$ cat src/rtl/clkctl_pkg.sv
// Shared types and constants for the front-panel clock controller.
// Optional build macro CLKCTL_RESUME_EN is consumed by clock_control.
package clkctl_pkg;

  localparam int SYNC_STAGES = 2;

  typedef enum logic [1:0] {
    IDLE     = 2'b00,
    PULSE    = 2'b01,
    WAIT_REL = 2'b10
  } state_t;

endpackage

$ cat src/rtl/clkctl_debounce.sv
// Two-flop synchroniser followed by a saturating-mismatch debouncer.
// The stable value flips only after DEBOUNCE_CYCLES consecutive disagreeing samples.
module clkctl_debounce
  import clkctl_pkg::*;
#(
  parameter int DEBOUNCE_CYCLES = 16
) (
  input  logic clk,
  input  logic rst,
  input  logic raw,
  output logic stable
);

  localparam int CW = (DEBOUNCE_CYCLES > 1) ? $clog2(DEBOUNCE_CYCLES) : 1;

  logic [SYNC_STAGES-1:0] sync_q;
  logic [CW-1:0]          cnt;
  logic                   synced;

  assign synced = sync_q[SYNC_STAGES-1];

  always_ff @(posedge clk or posedge rst) begin
    if (rst) begin
      sync_q <= '0;
      cnt    <= '0;
      stable <= 1'b0;
    end else begin
      sync_q <= {sync_q[SYNC_STAGES-2:0], raw};
      // Any sample matching the stable value restarts the qualification window
      if (synced == stable) begin
        cnt <= '0;
      end else if (cnt == CW'(DEBOUNCE_CYCLES - 1)) begin
        stable <= ~stable;
        cnt    <= '0;
      end else begin
        cnt <= cnt + 1'b1;
      end
    end
  end

endmodule

$ cat src/rtl/clock_control.sv
// Front-panel controller: debounced step button -> fixed-width push pulse, gated mode select, sticky halt.
// Define CLKCTL_RESUME_EN to let a manual-mode press clear a pending halt instead of stepping.
module clock_control
  import clkctl_pkg::*;
#(
  parameter int DEBOUNCE_CYCLES = 16,
  parameter int PULSE_CYCLES    = 4
) (
  input  logic clk,
  input  logic rst,
  input  logic btn_raw,
  input  logic mode_raw,
  input  logic hlt_req,
  output logic push,
  output logic select,
  output logic hlt,
  output logic busy
);

  localparam int PW = (PULSE_CYCLES > 1) ? $clog2(PULSE_CYCLES) : 1;

  logic          btn_db;
  logic          mode_db;
  logic          btn_d;
  logic          press;
  logic          resume;
  state_t        state;
  logic [PW-1:0] pcnt;

  clkctl_debounce #(.DEBOUNCE_CYCLES(DEBOUNCE_CYCLES)) u_btn_db (
    .clk    (clk),
    .rst    (rst),
    .raw    (btn_raw),
    .stable (btn_db)
  );

  clkctl_debounce #(.DEBOUNCE_CYCLES(DEBOUNCE_CYCLES)) u_mode_db (
    .clk    (clk),
    .rst    (rst),
    .raw    (mode_raw),
    .stable (mode_db)
  );

  assign press = btn_db & ~btn_d;

`ifdef CLKCTL_RESUME_EN
  assign resume = press && (state == IDLE) && hlt && !select;
`else
  assign resume = 1'b0;
`endif

  always_ff @(posedge clk or posedge rst) begin
    if (rst) begin
      state  <= IDLE;
      pcnt   <= '0;
      btn_d  <= 1'b0;
      push   <= 1'b0;
      select <= 1'b0;
      hlt    <= 1'b0;
      busy   <= 1'b0;
    end else begin
      btn_d <= btn_db;
      busy  <= (state != IDLE);
      push  <= 1'b0;

      // A new halt request outranks a resume press in the same cycle
      if (hlt_req) begin
        hlt <= 1'b1;
      end else if (resume) begin
        hlt <= 1'b0;
      end

      if (state == IDLE) begin
        select <= mode_db;
      end

      case (state)
        IDLE: begin
          if (press) begin
            if (select || hlt || hlt_req) begin
              state <= WAIT_REL;
            end else begin
              state <= PULSE;
              pcnt  <= PW'(PULSE_CYCLES - 1);
              push  <= 1'b1;
            end
          end
        end
        PULSE: begin
          if (pcnt == '0) begin
            state <= WAIT_REL;
          end else begin
            pcnt <= pcnt - 1'b1;
            push <= 1'b1;
          end
        end
        WAIT_REL: begin
          if (!btn_db) begin
            state <= IDLE;
          end
        end
        default: state <= IDLE;
      endcase
    end
  end

endmodule

$ cat config.mk
export PLATFORM = asap7
export DESIGN_NAME = clock_control
export DESIGN_NICKNAME = d
export VERILOG_FILES = /design/src/rtl/clkctl_pkg.sv /design/src/rtl/clkctl_debounce.sv /design/src/rtl/clock_control.sv
export SDC_FILE = /design/constraint.sdc
export NUM_CORES = 1
export LEC_CHECK = 0
export BUFFER_PORTS_ARGS = -buffer_cell BUFx2_ASAP7_75t_R
export CORE_MARGIN = 1
export CORE_UTILIZATION = 60
export CORNER = BC
export DETAILED_ROUTE_END_ITERATION = 6
export GPL_ROUTABILITY_DRIVEN = 0
export HOLD_SLACK_MARGIN = 12.0
export PLACE_DENSITY = 0.87
export SLEW_MARGIN = 20
export SYNTH_ARGS = -nofsm -noshare
export SYNTH_HDL_FRONTEND = slang
export SYNTH_SLANG_ARGS = --single-unit
$ cat constraint.sdc
# times in ps, capacitances in fF
create_clock -name clk -period 360 [get_ports clk]
set_clock_uncertainty 20 [all_clocks]
set_input_delay 54 -clock clk [delete_from_list [all_inputs] [get_ports clk]]
set_output_delay 54 -clock clk [all_outputs]
set_load 3 [all_outputs]
## Yosys cells after proc, flatten, opt, wreduce, memory -nomap -nowiden

Cells that the tools add are included.

| word-level totals | value |
|---|---|
| input port bits | 5 |
| bits in registers | 23 |

| operators by class | value |
|---|---|
| reduce and logical (&&, ||, !) cells | 10 |
| bitwise operators | 6 |
| muxes and demuxes | 18 |
| add/subtract/negate cells | 3 |
| equality and inequality tests | 11 |

Operators by type and width:

| cell | number |
|---|---|
| two-way mux 4 bit | 4 |
| two-way mux 2 bit | 7 |
| != test 2 bit (second input constant) | 5 |
| adder 4 x 1 -> 4 bit (second input constant) | 2 |
| == test 4 bit (second input constant) | 2 |
| case mux 2 bit (3 select lines) | 1 |
| inverter 1 bit | 5 |
| zero test 2 bit | 2 |
| two-way mux 1 bit | 4 |
| case mux 2 bit (2 select lines) | 1 |
| AND reduction 2 bit | 2 |
| AND reduction 4 bit | 1 |
| nonzero test 2 bit | 2 |
| AND reduction 3 bit | 1 |
| == test 1 bit | 2 |
| == test 2 x 1 -> 1 bit (second input constant) | 1 |
| == test 2 bit (second input constant) | 1 |
| logical OR 1 bit | 2 |
| case mux 1 bit (2 select lines) | 1 |
| subtractor 2 x 1 -> 2 bit (second input constant) | 1 |
| bitwise AND 1 bit | 1 |

## Longest topological paths before layout

Gate-level depths: netlist of run 1.

| logic depth | value |
|---|---|
| word-level depth | 5 |
| depth in mapped cells | 4 |
| gate-level depth less buffers | 4 |

## Cells and area by module

From an unflattened synthesis of run 1, not the netlist that was laid out.

| second synthesis, totals | value |
|---|---|
| cell total of the unflattened synthesis | 86 |
| area total of the unflattened synthesis | 13.938 um2 |

Modules (own cells, without submodules):

| module | area each (um2) | cells an instance | times used |
|---|---|---|---|
| clkctl_debounce | 4.126 | 24 | 2 |
| clock_control | 5.686 | 38 | 1 |

## Least setup slack after synthesis of run 1

Ideal clock, no wire load.

| timing | value |
|---|---|
| kind | input-to-reg |
| start | in hlt_req |
| end | reg push |
| buffers on the path | 0 |
| slack | 200.5 ps |
| arrival time | 124.8 ps |
| setup time | 14.6 ps |
| stages | 4 |
| required time | 325.4 ps |
| cells stage by stage | INVx2 > AND3x1 > AND5x2 > AO21x2 |

| between the ends | value |
|---|---|
| longest elaborated chain between the ends | 4 |

RTL lines:

| element | RTL line | source |
|---|---|---|
| start, declared | clock_control.sv:13 | `input logic hlt_req,` |
| logical OR 1 bit | clock_control.sv:80 | `if (select \|\| hlt \|\| hlt_req) begin` |
| two-way mux 1 bit | clock_control.sv:80 |  |
| two-way mux 1 bit | clock_control.sv:79 | `if (press) begin` |
| case mux 1 bit (2 select lines) | clock_control.sv:77 | `case (state)` |
| end signal, assigned | clock_control.sv:64 | `push <= 1'b0;` |
| end signal, assigned | clock_control.sv:85 | `push <= 1'b1;` |
| end signal, assigned | clock_control.sv:94 | `push <= 1'b1;` |
| end, declared | clock_control.sv:14 | `output logic push,` |

No other way between the ends.
A chain may end at the register's enable or synchronous reset.

## Final worst setup path of run 1

| timing | value |
|---|---|
| start | reg select |
| end | out select |

RTL lines:

| element | RTL line | source |
|---|---|---|
| start, declared | clock_control.sv:15 | `output logic select,` |
| start signal, assigned | clock_control.sv:74 | `select <= mode_db;` |

No word-level cell between the ends.

==> impl_metrics.yaml, run 1 <==
setup_path:
  slowest_delay_ps: 54
  worstPathArrival_ps: 117
  crit_required_ps: 286
  cp_max_fo: 3
  crit_path_cell_trace: "INVx1 -> BUFx2"
  cp-end-kind: "output pin"
  path_class: "flop to output pin"
  start_kind: "flop"
  cp_slowest_cell: "DFFASRHQNx1"
power:
  intPower_w: 0.0000857
  p_per_area_nw_per_um2: 7220
  netSwitchingFraction: 0.306
  combPwrFrac: 0.111
  p_leak_nw: 7.39
  p_seq_frac: 0.542
  p_clk_frac: 0.347
  ir_worst_vdd_mv: 3.92
  power.switching_w: 0.0000379
  p_total_w: 0.000124
synthesis:
  synth_area_um2: 13.9
  ys_async_sr_fraction: 1.00
  ys_ff_latch: 23
  yosys-top-cells-count: "23 x DFFASRHQNx1, 13 x INVx1, 8 x AND3x1, 8 x NAND2x1, 6 x AND2x2"
  synth_most_common_cell: "DFFASRHQNx1"
  syn_inst: 81
  ys_top_cells_by_area: "DFFASRHQNx1 63%, AND3x1 5.1%, NAND2x1 5.1%"
  synth_top_area_cell: "DFFASRHQNx1"
  ys.flop_type: "DFFASRHQNx1"
  ys_types: 18
  syn_avg_cell_area_um2: 0.171
  yosysSeqAreaShare: 0.629
  synth_top_area_share: 0.629
  yosysWarnings: 1
detailed_routing:
  postRouteAntennaNets: 0
  drc_errors: 0
  viasPerCell: 5.19
  vias: 805
  totalWireLength_um: 193
  first_pass_iters: 2
  wl_per_cell_um: 1.25
  initialDrtViolationCount: 19
global_routing:
  gr-total-overflow: 0
  grt_use_total: 0.0575
  grt_max_degree: 24
  grt_pass1_vias: 788
  grt_pass1_wl_um: 326
cts:
  cts_setup_buffers: 0
  clockRootBuffer: "BUFx2"
  clock_path_buffers: 2
  clk_latency_ps: 35
  cts_num_sinks: 23
  cts_buffers: 3
  cts_max_level: 1
  path_clk_slew_ps: 28
  cts_tree: "done"
run_status:
  status: "complete, no violations"
sta:
  max_freq_mhz: 5230
  hold_violations: 0
  rsz0062_at_grt: "false"
  worst_pin_slew_ps: 131
  finalCritPeriodShare: 0.531
  relSlewSlack: 0.589
  setup_ws_ps: 169
  drv_slew: 0
  finalSetupViolCount: 0
  tns_ps: 0
  min_period_ps: 191
die:
  fp.dieH_um: 6.80
  start_util: 0.635
  die_w_um: 6.80
  io_pins: 9
  dieArea_um2: 46.3
  core_um2: 21.8
  placementRows: 17
hold_path:
  hp-class: "flop to flop"
final_layout:
  drive_above_1_share: 0.314
  fin_util: 0.785
  instances_no_fill: 155
  n_antenna_cell: 0
  syn_to_final_growth_pct: 23.6
  fin_nets: 127
flow_run:
  drv_cap: 0
place:
  place_ws_ps: 183
  place_hpwl_um: 149
  dp_cells: 145
  port_buffers: 8
cell type report:
class	count	area, µm²
Sequential cell	23	8.72
Fill cell	105	4.69
Multi-Input combinational cell	43	4.46
Timing Repair Buffer	14	1.02
Tie cell	23	1.01
Tap cell	34	0.991
Inverter	14	0.627
Clock buffer	4	0.292
state kept, by name (all words and copies together) (netlist names):
register / cells
u_btn_db.stable: 1
state: 2
busy: 1
u_btn_db.cnt: 4
btn_d: 1
u_mode_db.stable: 1
u_btn_db.sync_q: 2
hlt: 1
select: 1
u_mode_db.sync_q: 2
u_mode_db.cnt: 4
push: 1
pcnt: 2
layout by cell type, fill, tap and decap left out:
master	instances
OR2x2	2
XOR2x2	4
TIEHIx1	23
AOI21x1	1
INVx1	13
NOR2x1	1
AO21x2	3
AND2x2	6
INVx2	1
AO21x1	1
NAND2x1	8
AND3x1	8
OR3x1	2
BUFx2	18
OAI21x1	3
AND5x2	1
OA21x2	2
OR3x2	1
DFFASRHQNx1	23
per-stage QoR:
step	hold WS, ps	instance area (µm²)
finish	13.4	17.1
floorplan	10.8	14.8
CTS	13.3	17.1
global route	14.2	17.1
detailed placement	12.9	16.4
global placement	11.0	16.4
final timing paths:
kind                                      from             endpoint  slack, ps  cells after the start
max                                     select               select        169                      2
min                        u_mode_db.sync_q[0]  u_mode_db.sync_q[1]         13                      1
max reg2reg                   u_mode_db.cnt[0]     u_mode_db.stable        193                      4
min reg2reg                u_mode_db.sync_q[0]  u_mode_db.sync_q[1]         13                      1
max in group asynchronous                  rst                 busy        272                      2
min in group asynchronous                  rst      u_btn_db.cnt[0]         26                      2
logic make-up after synthesis:
logic type | synth area share
buf+inv | 0.0453
other cells | 0.00316
compound gates | 0.0768
xor+xnor | 0.0463
simple gates | 0.199
flops | 0.629
power by group through the flow:
stage / registers [W] / clock network, W / logic [W]
finish: 0.0000670 / 0.0000428 / 0.0000138
global route: 0.0000673 / 0.0000454 / 0.0000144
CTS: 0.0000670 / 0.0000427 / 0.0000137
detailed placement: 0.0000691 / 0 / 0.0000122
global placement: 0.0000688 / 0 / 0.0000120
floorplan: 0.0000686 / 0 / 0.0000106
timing repair:
item,in CTS,in global routing
resized for setup,0,0
hold endpoints to repair,4,0
hold buffers,6,0
critical path, delay by kind of cell (launching register included):
| family | cells | cell delay, ps |
|---|---|---|
| flops | 1 | 54 |
| buf+inv | 2 | 28 |
metal layers:
metal / global-route usage / routed length (µm)
M2: 0.117 / 63
M3: 0.130 / 108
M4: 0.0191 / 17
M5: 0.0127 / 3
M6: 0 / 0
M7: 0 / 0
No activity file was read; power rests on OpenSTA's default activity.
==> inputs of run 2 (changes only) <==
- ABC_AREA: unset -> 1
- CORE_UTILIZATION: 60 -> 58
- PLACE_DENSITY: 0.87 -> 0.84
- clock period: 360 -> 200 ps (I/O delays scaled with it)
==> run 2 against run 1 <==
  * Via count grew 5.6%
  * Power grew 89%
  * Non-clock buffer count grew 7
  * Synthesized area grew 6.3%
  * Critical endpoint is now hlt
  * Global-route usage is essentially flat
  * Worst hold slack lost 0.86 ps
  * Critical path type unchanged
  * Clock-buffer cell count is the same
  * Final area grew 8.4%
  * Combinational power grew 130%
  * Sequential power grew 88%
  * First-iteration DRC count shrank 89%
==> impl_metrics.yaml, run 2 <==
run_status:
  status: "complete, no violations"
sta:
  min_period_ps: 165
  rsz0062_at_grt: "false"
  finalSetupViolCount: 0
  hold_violations: 0
  finalCritPeriodShare: 0.827
  max_freq_mhz: 6050
  worst_pin_slew_ps: 136
  tns_ps: 0
  relSlewSlack: 0.576
  drv_slew: 0
place:
  placed_area_um2: 17.3
  place_hpwl_um: 144
  port_buffers: 8
  dp_cells: 159
synthesis:
  ys_top_cells_by_area: "DFFASRHQNx1 59%, NAND2x1 7.1%, NOR2x1 7.1%"
  syn_inst: 93
  synth_most_common_cell: "DFFASRHQNx1"
  yosys-top-cells-count: "23 x DFFASRHQNx1, 18 x INVx1, 12 x NAND2x1, 12 x NOR2x1, 8 x AOI21x1"
  synth_top_area_share: 0.592
  yosysWarnings: 1
  syn_avg_cell_area_um2: 0.158
  ys_ff_latch: 23
  ys.flop_type: "DFFASRHQNx1"
  ys_types: 16
  yosysSeqAreaShare: 0.592
  synth_area_um2: 14.7
  ys_async_sr_fraction: 1.00
  synth_top_area_cell: "DFFASRHQNx1"
setup_path:
  cp_max_fo: 3
  cp-end-kind: "output pin"
  worstPathArrival_ps: 115
  path_class: "flop to output pin"
  start_kind: "flop"
  crit_required_ps: 150
die:
  io_pins: 9
  fp.dieH_um: 7.04
  die_w_um: 7.04
  core_um2: 24.1
  placementRows: 18
  start_util: 0.610
  dieArea_um2: 49.5
detailed_routing:
  initialDrtViolationCount: 2
  drc_errors: 0
  wl_per_cell_um: 1.18
  viasPerCell: 4.83
  first_pass_iters: 3
  postRouteAntennaNets: 0
  totalWireLength_um: 207
  vias: 850
cts:
  path_clk_slew_ps: 26
  cts_tree: "done"
  ctsResizeCount: 0
  clockRootBuffer: "BUFx2"
  clock_path_buffers: 2
  cts_max_level: 1
  clk_latency_ps: 35
  cts_num_sinks: 23
  cts_buffers: 3
power:
  ir_worst_vdd_mv: 5.51
  p_per_area_nw_per_um2: 12600
  p_leak_nw: 7.90
  p_total_w: 0.000234
final_layout:
  instances_no_fill: 176
  layout_commonest_cell: "BUFx2"
  drive_above_1_share: 0.236
  most-common-layout-cells: "25 x BUFx2, 23 x DFFASRHQNx1, 23 x TIEHIx1, 18 x INVx1"
  fin_nets: 146
  fin_util: 0.769
  reg.largest.list: "u_btn_db.cnt (4), u_mode_db.cnt (4)"
  n_antenna_cell: 0
  syn_to_final_growth_pct: 26.0
  stdcell_area_um2: 18.6
global_routing:
  grt_max_degree: 24
  gr-total-overflow: 0
  grt_pass1_wl_um: 361
  grt_use_total: 0.0571
  grt_pass1_vias: 850
hold_path:
  hp-class: "flop to flop"
flow_run:
  drv_cap: 0
[run 2: area by class of cell]
| class | instances | area (µm²) |
|---|---|---|
| Clock buffer | 4 | 0.292 |
| Fill cell | 116 | 5.58 |
| Inverter | 20 | 0.919 |
| Multi-Input combinational cell | 49 | 5.04 |
| Sequential cell | 23 | 8.72 |
| Tap cell | 36 | 1.05 |
| Tie cell | 23 | 1.01 |
| Timing Repair Buffer | 21 | 1.53 |
[run 2: metal layers]
| layer | global-route usage | wire length, µm | part of all wire | up-vias |
|---|---|---|---|---|
| M7 | 0 | 0 | 0 | - |
| M6 | 0 | 0 | 0 | 0 |
| M5 | 0.0171 | 4 | 0.019 | 0 |
| M4 | 0.0159 | 9 | 0.043 | 6 |
| M3 | 0.129 | 119 | 0.57 | 21 |
| M2 | 0.115 | 73 | 0.35 | 475 |
| M1 | - | - | - | 348 |
[run 2: what timing repair did]
action / 4_1_cts / 5_1_grt
endpoints found under the setup margin: 0 / 0
hold endpoints to repair: 28 / 0
hold buffers: 13 / 0
setup buffers: 0 / 0
[run 2: path summary, 6_finish.rpt]
| check | from | end | slack [ps] | depth (start not counted) |
|---|---|---|---|---|
| max | hlt | hlt | 35 | 2 |
| min | u_mode_db.sync_q[0] | u_mode_db.sync_q[1] | 13 | 1 |
| max reg2reg | state[1] | pcnt[1] | 40 | 5 |
| min reg2reg | u_mode_db.sync_q[0] | u_mode_db.sync_q[1] | 13 | 1 |
| max in group asynchronous | rst | pcnt[0] | 120 | 3 |
| min in group asynchronous | rst | u_btn_db.cnt[0] | 16 | 3 |
[run 2: power by group]
part	switching [W]	internal [W]
registers	0.00000511	0.000121
clock network	0.0000493	0.0000268
logic	0.0000186	0.0000129
[run 2: worst max-delay path: stages (launching register included)]
cell,delay [ps]
DFFASRHQNx1,54
INVx1,9
BUFx2,17
[run 2: stage by stage]
stage	setup WS [ps]	hold WS [ps]
3_3_place_gp	45.8	11.0
5_1_grt	30.4	14.2
6_report	34.6	12.5
2_1_floorplan	47.6	0.0282
3_5_place_dp	41.8	11.1
4_1_cts	33.9	12.1
[run 2: cell families (layout without fill, tap and decap cells)]
| family | Yosys count | after routing | synth area share |
|---|---|---|---|
| XOR/XNOR | 2 | 2 | 0.0218 |
| AO/OA/AOI/OAI | 13 | 13 | 0.100 |
| other | 1 | 23 | 0.00297 |
| AND/OR/NAND/NOR | 34 | 34 | 0.221 |
| buffers and inverters | 20 | 45 | 0.0624 |
| flip-flops | 23 | 23 | 0.592 |
==> inputs of run 3 (changes only) <==
- ABC_AREA: 1 -> 0
- CORE_UTILIZATION: 58 -> 57
- PLACE_DENSITY: 0.84 -> 0.83
- clock period: 200 -> 164 ps (I/O delays scaled with it)
==> run 3 against run 2 <==
  * Sequential share of layout area fell by 0.69 points
  * Via count rose by 6.2%
  * Clock power up 71%
  * Wire length is 13% higher
  * Critical path depth unchanged
  * Setup slack got worse by 33 ps
  * Flip-flop and latch count stayed put
  * Clock-buffer cell count is the same
  * Core utilization up 7.6 points
  * Largest power group unchanged
  * Highest routed layer unchanged
==> impl_metrics.yaml, run 3 (synthesized netlist as in run 1, its figures left out) <==
run_status:
  status: "complete, no violations"
place:
  port_buffers: 8
  place_hpwl_um: 148
  placed_area_um2: 17.2
sta:
  max_freq_mhz: 6170
  drv_slew: 0
  tns_ps: 0
  worst_pin_slew_ps: 41.6
  hold_ws_ps: 13.1
  relSlewSlack: 0.870
  min_period_ps: 162
  finalCritPeriodShare: 0.987
  hold_violations: 0
  finalSetupViolCount: 0
setup_path:
  crit_required_ps: 119
  path_buf_inv: 2
  cp-end-kind: "output pin"
  slowest_delay_ps: 53
  reg2reg_slack_ps: 6
  path_class: "flop to output pin"
  r2r_end: "u_btn_db.stable"
  ff2ff_path_depth: 4
  crit_family: "flip-flops"
  cp_max_fo: 3
  worstPathArrival_ps: 117
  start_kind: "flop"
  crit_path_cell_trace: "INVx1 -> BUFx2"
  timing.rr.start: "u_btn_db.cnt[2]"
  cp_slowest_cell: "DFFASRHQNx1"
power:
  p_leak_nw: 9.09
  power.switching_w: 0.0000894
  p_per_area_nw_per_um2: 17000
  combPwrFrac: 0.142
  p_seq_frac: 0.452
  p_clk_frac: 0.406
  intPower_w: 0.000231
  ir_worst_vdd_mv: 7.15
  p_total_w: 0.000320
  netSwitchingFraction: 0.279
die:
  io_pins: 9
  placementRows: 17
  start_util: 0.621
  core_um2: 22.3
  die_w_um: 6.93
  fp.dieH_um: 6.93
  dieArea_um2: 48.0
detailed_routing:
  vias: 903
  postRouteAntennaNets: 0
  initialDrtViolationCount: 13
  route.m4.wl_um: 22
  first_pass_iters: 2
  totalWireLength_um: 234
  wl_m2_um: 73
  drc_errors: 0
  dr_wl_m3_um: 133
  viasPerCell: 5.19
  wl_per_cell_um: 1.34
final_layout:
  layout_commonest_cell: "BUFx2"
  fin_util: 0.844
  fin_nets: 146
  most-common-layout-cells: "28 x BUFx2, 23 x DFFASRHQNx1, 23 x TIEHIx1, 13 x INVx1"
  syn_to_final_growth_pct: 36.0
  stdcell_area_um2: 18.8
  drive_above_1_share: 0.407
  n_antenna_cell: 0
  reg.largest.list: "u_btn_db.cnt (4), u_mode_db.cnt (4)"
cts:
  cts_tree: "done"
  path_clk_slew_ps: 29
  clk_latency_ps: 37
  cts_buffers: 3
  cts_max_level: 1
  clockRootBuffer: "BUFx2"
  ctsResizeCount: 0
  clock_path_buffers: 2
  cts_num_sinks: 23
global_routing:
  gr-total-overflow: 0
  grt_use_total: 0.0633
  grt_max_degree: 14
  grtUsagem3: 0.153
  grt_pass1_wl_um: 384
  global_route.usage.m4: 0.0257
  grt_pass1_vias: 871
  m2_usage: 0.113
  busiest_layer: "M3"
hold_path:
  hp-start: "mode_raw"
  hp-class: "primary input to flop"
  min_path_cells: 5
  holdPathEnd: "u_mode_db.sync_q[0]"
flow_run:
  drv_cap: 0
run 3: power by group through the flow:
stage                     clock network [W]   logic, W  registers, W
after floorplan                           0  0.0000232      0.000151
after global placement                    0  0.0000353      0.000149
after detailed placement                  0  0.0000359      0.000149
after CTS                          0.000129  0.0000442      0.000145
after global routing               0.000136  0.0000473      0.000145
final                              0.000130  0.0000456      0.000145
run 3: tightest hold or removal path, stage by stage:
cell and delay (ps):
BUFx2 11, BUFx2 12, BUFx2 12, BUFx2 12, BUFx2 12
run 3: final cells by class:
cell class              count  area [µm²]
flip-flops and latches     23        8.72
multi-input cells          43        4.46
fillers                    78        3.47
repair buffers             33        2.58
tie cells                  23        1.01
well taps                  34       0.991
inverters                  14       0.627
clock buffers               4       0.452
run 3: layer usage:
| metal | share of wire | vias to the layer above |
|---|---|---|
| M1 | - | 346 |
| M2 | 0.31 | 502 |
| M3 | 0.57 | 47 |
| M4 | 0.094 | 8 |
| M5 | 0.017 | 0 |
| M6 | 0 | 0 |
| M7 | 0 | - |
run 3: per-stage QoR:
step / setup slack [ps] / std cells
global placement: 13.3 / 154
detailed placement: 10.6 / 154
global route: -0.261 / 174
finish: 2.05 / 174
floorplan: 7.61 / 103
CTS: 4.69 / 173
run 3: repair_timing:
action	4_1_cts	5_1_grt
hold buffers	17	0
endpoints found under the hold margin	27	0
cloned	0	0
setup endpoints to repair	2	1
setup buffers	0	1
run 3: how the worst max path moves through the flow:
stage,end,startpoint,cells after the start
2_1_floorplan,u_btn_db.stable,u_btn_db.cnt[0],4
4_1_cts,select,select,2
6_report,hlt,hlt,2
3_3_place_gp,u_btn_db.stable,u_btn_db.cnt[2],4
5_1_grt,hlt,hlt,2
3_5_place_dp,u_mode_db.stable,u_mode_db.cnt[2],4
